`src/rtl/fifo_uart_tx.sv`:
```
// Drains a FIFO read port one word at a time and serialises each word onto a UART TX line.
// The frame is a start bit, WIDTH data bits LSB first, an optional parity bit and 1 or 2 stop bits.
module fifo_uart_tx #(
  parameter int WIDTH        = 8,
  parameter int CLKS_PER_BIT = 16,
  parameter int PARITY       = 0,
  parameter int STOP_BITS    = 1
) (
  input  logic             clk,
  input  logic             res,
  input  logic             empty,
  input  logic [WIDTH-1:0] rdata,
  output logic             shift_out,
  output logic             tx,
  output logic             busy
);

  localparam int CW = (CLKS_PER_BIT > 1) ? $clog2(CLKS_PER_BIT) : 1;
  localparam int IW = (WIDTH > 1) ? $clog2(WIDTH) : 1;

  generate
    if (CLKS_PER_BIT < 2 || !(STOP_BITS == 1 || STOP_BITS == 2) ||
        PARITY < 0 || PARITY > 2 || WIDTH < 1) begin : g_bad_params
      $error("fifo_uart_tx: illegal parameter combination");
    end
  endgenerate

  typedef enum logic [2:0] {IDLE, POP, LOAD, START, DATA, PAR, STOP} state_t;

  state_t           state_q, state_d;
  logic [CW-1:0]    cnt_q, cnt_d;
  logic [IW-1:0]    idx_q, idx_d;
  logic             stop_q, stop_d;
  logic [WIDTH-1:0] shreg_q, shreg_d;
  logic             par_q, par_d;
  logic             tx_q, tx_d;
  logic             shift_out_q, shift_out_d;
  logic             busy_q, busy_d;
  logic             bit_end;

  assign bit_end = (cnt_q == CW'(CLKS_PER_BIT - 1));

  always_comb begin
    state_d = state_q;
    cnt_d   = cnt_q;
    idx_d   = idx_q;
    stop_d  = stop_q;
    shreg_d = shreg_q;
    par_d   = par_q;
    case (state_q)
      IDLE:  if (!empty) state_d = POP;
      POP:   state_d = LOAD;
      LOAD: begin
        shreg_d = rdata;
        par_d   = (PARITY == 2) ? ~(^rdata) : ^rdata;
        cnt_d   = '0;
        state_d = START;
      end
      START: begin
        if (bit_end) begin
          cnt_d   = '0;
          idx_d   = '0;
          state_d = DATA;
        end else begin
          cnt_d = cnt_q + CW'(1);
        end
      end
      DATA: begin
        if (bit_end) begin
          cnt_d   = '0;
          shreg_d = shreg_q >> 1;
          if (idx_q == IW'(WIDTH - 1)) begin
            idx_d   = '0;
            stop_d  = 1'b0;
            state_d = (PARITY != 0) ? PAR : STOP;
          end else begin
            idx_d = idx_q + IW'(1);
          end
        end else begin
          cnt_d = cnt_q + CW'(1);
        end
      end
      PAR: begin
        if (bit_end) begin
          cnt_d   = '0;
          stop_d  = 1'b0;
          state_d = STOP;
        end else begin
          cnt_d = cnt_q + CW'(1);
        end
      end
      STOP: begin
        if (bit_end) begin
          cnt_d = '0;
          // empty is only looked at in the final stop cycle; a pending word goes straight to POP
          if (stop_q == 1'(STOP_BITS - 1)) begin
            stop_d  = 1'b0;
            state_d = empty ? IDLE : POP;
          end else begin
            stop_d = 1'b1;
          end
        end else begin
          cnt_d = cnt_q + CW'(1);
        end
      end
      default: state_d = IDLE;
    endcase
  end

  // Outputs are decoded from the next state so the registered copies line up with state_q.
  always_comb begin
    tx_d        = 1'b1;
    shift_out_d = (state_d == POP);
    busy_d      = (state_d != IDLE);
    case (state_d)
      START:   tx_d = 1'b0;
      DATA:    tx_d = shreg_d[0];
      PAR:     tx_d = par_d;
      default: tx_d = 1'b1;
    endcase
  end

  always_ff @(posedge clk or posedge res) begin
    if (res) begin
      state_q     <= IDLE;
      cnt_q       <= '0;
      idx_q       <= '0;
      stop_q      <= 1'b0;
      shreg_q     <= '0;
      par_q       <= 1'b0;
      tx_q        <= 1'b1;
      shift_out_q <= 1'b0;
      busy_q      <= 1'b0;
    end else begin
      state_q     <= state_d;
      cnt_q       <= cnt_d;
      idx_q       <= idx_d;
      stop_q      <= stop_d;
      shreg_q     <= shreg_d;
      par_q       <= par_d;
      tx_q        <= tx_d;
      shift_out_q <= shift_out_d;
      busy_q      <= busy_d;
    end
  end

  assign tx        = tx_q;
  assign shift_out = shift_out_q;
  assign busy      = busy_q;

endmodule

```
`config.mk`:
```
export PLATFORM = asap7
export DESIGN_NAME = fifo_uart_tx
export DESIGN_NICKNAME = d
export VERILOG_FILES = /design/src/rtl/fifo_uart_tx.sv
export SDC_FILE = /design/constraint.sdc
export NUM_CORES = 1
export LEC_CHECK = 0
export CAP_MARGIN = 20
export CORE_MARGIN = 1
export CORE_UTILIZATION = 40
export CORNER = TC
export CTS_BUF_LIST = BUFx16f_ASAP7_75t_R
export CTS_CLUSTER_SIZE = 25
export DETAILED_ROUTE_END_ITERATION = 10
export DONT_BUFFER_PORTS = 1
export HOLD_SLACK_MARGIN = 6.0
export PLACE_DENSITY = 0.6
export SYNTH_ARGS = -nofsm -noshare
export SYNTH_HDL_FRONTEND = slang
export SYNTH_SLANG_ARGS = --single-unit
```
`constraint.sdc`:
```
# times in ps, capacitances in fF
create_clock -name clk -period 300 [get_ports clk]
set_clock_uncertainty 15 [all_clocks]
set_input_delay 60 -clock clk [delete_from_list [all_inputs] [get_ports clk]]
set_output_delay 60 -clock clk [all_outputs]
set_load 10 [all_outputs]
```
* Word-level counts from Yosys, hierarchy flattened *
Index checks and enable logic that the tools add are counted.

storage, ports and cells
  bits in registers = 23
  input bits = 11
  output and inout port bits = 3

cells by class
  add/sub/neg operators = 2
  eq/ne operators = 17
  mux-type cells = 25
  reductions and logical operators = 11

operators with widths
  operator             count
  $mux 3               10
  $pmux 3 s7           1
  $eq 3x3->1 const B   6
  $pmux 8 s2           1
  $ne 2x2->1 const B   5
  $eq 3x2->1 const B   3
  $mux 8               1
  $pmux 4 s2           1
  $reduce_xor 8->1     1
  $mux 1               7
  $eq 3x1->1 const B   2
  $pmux 1 s3           2
  $pmux 3 s2           1
  $reduce_bool 2->1    3
  $reduce_bool 3->1    2
  $reduce_and 5->1     1
  $add 4x1->4 const B  1
  $eq 4x4->1 const B   1
  $mux 4               1
  $reduce_or 4->1      1
  $add 3x1->3 const B  1
  $logic_not 3->1      1
  $reduce_and 3->1     1
  $reduce_and 2->1     1

* Depth between registers and ports, before layout *
  depth after elaboration = 6
  depth in mapped cells = 7
  mapped depth without buffers = 6

* Worst setup path before layout *
No wires, ideal clock.

  kind = reg-to-reg
  from = reg cnt_q[1]
  to = reg idx_q[2]
  library setup time = 18.7 ps
  data arrival time = 286.0 ps
  data required time = 266.3 ps
  setup slack = -19.8 ps
  stages on the path, launching flop included = 7
  buffers on the path = 1
  cell sequence = DFFASRHQNx1 -> OR4x1 -> BUFx6f -> OR4x2 -> OR3x1 -> XOR2x2 -> AND2x2

on the way
  word-level cells in the longest chain between the ends = 3
  elaborated cells on any way between the ends = 4

ends and longest elaborated chain
  item                                   RTL line  source
  start: declaration                     31        logic [CW-1:0] cnt_q, cnt_d;
  start signal: assignment               136       cnt_q <= cnt_d;
  $eq 4x4->1 (*)                         41        assign bit_end = (cnt_q == CW'(CLKS_PER_BIT - 1));
  $ne 2x2->1 (no source line)            --
  $reduce_and 3->1 (no source line) (*)  --
  end signal: assignment                 137       idx_q <= idx_d;
  end: declaration                       32        logic [IW-1:0] idx_q, idx_d;

Mark *: on every way between the ends. The rest lies on a longest branch, timed or not.
A chain may end at the register's enable or synchronous reset.

* Worst setup path after layout *
  from = reg cnt_q[2]
  to = reg tx_q (netlist: tx)

on the way
  elaborated cells on any way between the ends = 12

RTL lines
  item                    RTL line  source
  $eq 4x4->1              41
  $mux 8                  69        if (bit_end) begin
  $pmux 8 s2              50        case (state_q)
  via shreg_d[0]          34        logic [WIDTH-1:0] shreg_q, shreg_d;
  $pmux 1 s3              115       case (state_d)
  via tx_d                36        logic tx_q, tx_d;
  end signal: assignment  141       tx_q <= tx_d;
  end: declaration        36

The timed path passes the listed nets, and every way through them passes these cells. The select of a mux whose other input is x is not followed.

==> impl_metrics.json <==
{
  "outcome": "completed",
  "p_per_area_nw_per_um2": 8570,
  "grt_first_pass_wirelength_um": 551,
  "cp.required_ps": 316,
  "port_buffers": 0,
  "die_x_um": 8.93,
  "nNetsFinal": 181,
  "worst_pin_slew_ps": 98.7,
  "wirelength_m2_um": 131,
  "crit_start": "cnt_q[2]",
  "reg2reg_depth": 6,
  "htree_levels": 1,
  "num_antenna_cells": 0,
  "cp-endpoint": "tx",
  "synthDistinctLibCells": 28,
  "syn_inst": 139,
  "drtPass1Iterations": 3,
  "post-route-util_pct": 49.9,
  "synthToLayoutAreaGrowth_pct": 20.0,
  "clk_latency_ps": 37,
  "vdd_drop_max_mv": 2.53,
  "slowest_delay_ps": 64,
  "die_y_um": 8.93,
  "p_total_uw": 198,
  "drive_above_1_share_pct": 22.5,
  "min_path_type": "in2async",
  "r2r_slack_ps": 17,
  "cts_tree": "built",
  "crit_type": "reg2reg",
  "syn_avg_cell_area_um2": 0.138,
  "min_period_ps": 283,
  "slew_headroom_pct": 69.2,
  "dp_hpwl_um": 266,
  "vias": 1332,
  "root_buffer": "BUFx16f",
  "postRouteAntennaNets": 0,
  "clkTransAtPathRegs_ps": 12,
  "drc": 0,
  "m3_length_um": 167,
  "endpoint_kind": "flip-flop",
  "ctsHoldBuffers": 1,
  "setup_viol": 0,
  "die_area_um2": 79.8,
  "post-route-period-util_pct": 94.5,
  "gp_congestion": 0.526,
  "initial_core_util_pct": 41.5,
  "syn-cell-area_um2": 19.2,
  "max-cap-violations": 0,
  "io_pins": 14,
  "dp_slack_ps": 17.9,
  "crit_arrival_ps": 299,
  "p_leak_uw": 0.0196,
  "ys_seq_area_share_pct": 43.4,
  "num_rows": 25,
  "crit_chain": "OR4x1 -> OR4x2 -> BUFx3 -> AND2x4 -> AO21x2 -> OA22x2",
  "finalWorstSetupSlack_ps": 16.5,
  "overflow": 0,
  "grt_max_degree": 17,
  "core_area_um2": 46.3,
  "clock-sinks": 22,
  "crit_slowest_cell": "DFFASRHQNx1",
  "crit_path_start_kind": "flip-flop",
  "r2r_end": "tx",
  "vias_per_cell": 6.08,
  "hold_viol": 0,
  "synth-seq-cells": 22,
  "drt-total-wl_um": 340,
  "rsz0062_at_grt": "no",
  "grt_pass1_vias": 1230,
  "postCtsSetupRepairBufs": 0,
  "r2r_start": "cnt_q[2]",
  "cts-resized-gates": 0,
  "clk_path_buf_depth": 2,
  "final.setup.tns_ps": 0,
  "cts-buffers-inserted": 3,
  "drv_slew": 0,
  "dr.first_iter.drc_count": 17,
  "m4_length_um": 23,
  "globalRouteTotalUtil_pct": 5.55,
  "max_freq_mhz": 3530,
  "crit_fanout": 7,
  "ys.warnings.count": 1,
  "wire_per_inst_um": 1.55
}
-- state kept, by name, indices dropped and copies added (netlist names) --
signal,cells
shreg_q,8
cnt_q,4
idx_q,3
state_q,3
busy,1
par_q,1
shift_out,1
tx,1
-- area by class of cell --
type | instances | area, um^2
Clock buffer | 3 | 0.962
Clock inverter | 1 | 0.0729
Fill cell | 251 | 23.2
Inverter | 24 | 1.05
Multi-Input combinational cell | 86 | 9.29
Sequential cell | 22 | 8.34
Tap cell | 50 | 1.46
Tie cell | 22 | 0.962
Timing Repair Buffer | 11 | 0.948
-- worst min-delay path by stage --
stage	from	to	slack, ps
after global placement	empty	shift_out	42
after floorplan	empty	shift_out	41
final	res	shreg_q[1]	12
after global routing	rdata[7]	shreg_q[7]	14
after CTS	res	state_q[1]	14
after detailed placement	empty	shift_out	42
-- worst max-delay path, delay by kind of cell, from the launching register on --
kind,cells,cell delay [ps]
simple gates,3,120
flops,1,64
compound gates,2,52
buf+inv,1,26
-- layer usage --
| metal | global-route usage, % | up-vias | share of wire [%] |
|---|---|---|---|
| M7 | 0 | - | 0 |
| M3 | 11.5 | 57 | 49 |
| M1 | - | 518 | - |
| M2 | 11.8 | 742 | 39 |
| M6 | 0 | 0 | 0 |
| M4 | 1.68 | 15 | 6.8 |
| M5 | 2.03 | 0 | 5.0 |
-- where the power goes --
group,switching (uW),internal (uW)
logic,9.53,11.4
registers,2.35,70.5
clock network,33.3,70.6
-- Yosys cell counts --
cell | instances | area, um^2
TIEHIx1 | 1 | 0.0437
AOI21x1 | 4 | 0.467
OR4x2 | 2 | 0.233
OA22x2 | 1 | 0.146
AO21x1 | 15 | 1.31
AO21x2 | 1 | 0.102
INVx1 | 24 | 1.05
AOI221x1 | 1 | 0.204
AND2x4 | 1 | 0.146
BUFx2 | 5 | 0.365
OR3x1 | 12 | 1.05
OA222x2 | 1 | 0.175
OR4x1 | 3 | 0.306
OA21x2 | 5 | 0.510
AOI211x1 | 1 | 0.175
XOR2x2 | 2 | 0.321
DFFASRHQNx1 | 22 | 8.34
OAI21x1 | 2 | 0.233
AND4x1 | 4 | 0.408
AND3x1 | 5 | 0.437
AO221x1 | 1 | 0.146
NAND2x1 | 6 | 0.525
MAJx2 | 1 | 0.131
XNOR2x2 | 7 | 1.12
NOR2x1 | 3 | 0.262
AO32x1 | 6 | 0.700
AND2x2 | 2 | 0.175
BUFx6f | 1 | 0.146
-- layout by cell type (no fill, tap or decap) --
cell type / count
AND2x2: 2
AND2x4: 1
AND3x1: 5
AND4x1: 4
AO21x1: 15
AO21x2: 1
AO221x1: 1
AO32x1: 6
AOI211x1: 1
AOI21x1: 4
AOI221x1: 1
BUFx16f: 3
BUFx2: 1
BUFx3: 10
DFFASRHQNx1: 22
INVx1: 24
INVx3: 1
MAJx2: 1
NAND2x1: 6
NOR2x1: 3
OA21x2: 5
OA222x2: 1
OA22x2: 1
OAI21x1: 2
OR3x1: 12
OR4x1: 3
OR4x2: 2
TIEHIx1: 22
XNOR2x2: 7
XOR2x2: 2
-- stage by stage --
| stage | instances | instance area [um^2] | hold slack (ps) |
|---|---|---|---|
| 6_report | 219 | 23.1 | 12.4 |
| 5_1_grt | 219 | 23.1 | 14.5 |
| 4_1_cts | 219 | 23.1 | 13.9 |
| 3_5_place_dp | 214 | 22.0 | 41.9 |
| 3_3_place_gp | 214 | 22.0 | 41.9 |
| 2_1_floorplan | 160 | 20.1 | 40.5 |
-- cell families after synthesis --
group                    after synthesis  share of synthesized area [%]
AO/OA/AOI/OAI                         38                           21.7
flip-flops                            22                           43.4
buffers and inverters                 30                           8.11
other                                  1                          0.227
adder cells (fa/ha/maj)                1                          0.682
AND/OR/NAND/NOR                       38                           18.4
XOR/XNOR                               9                           7.51
Power figures use the tool's default switching activity.
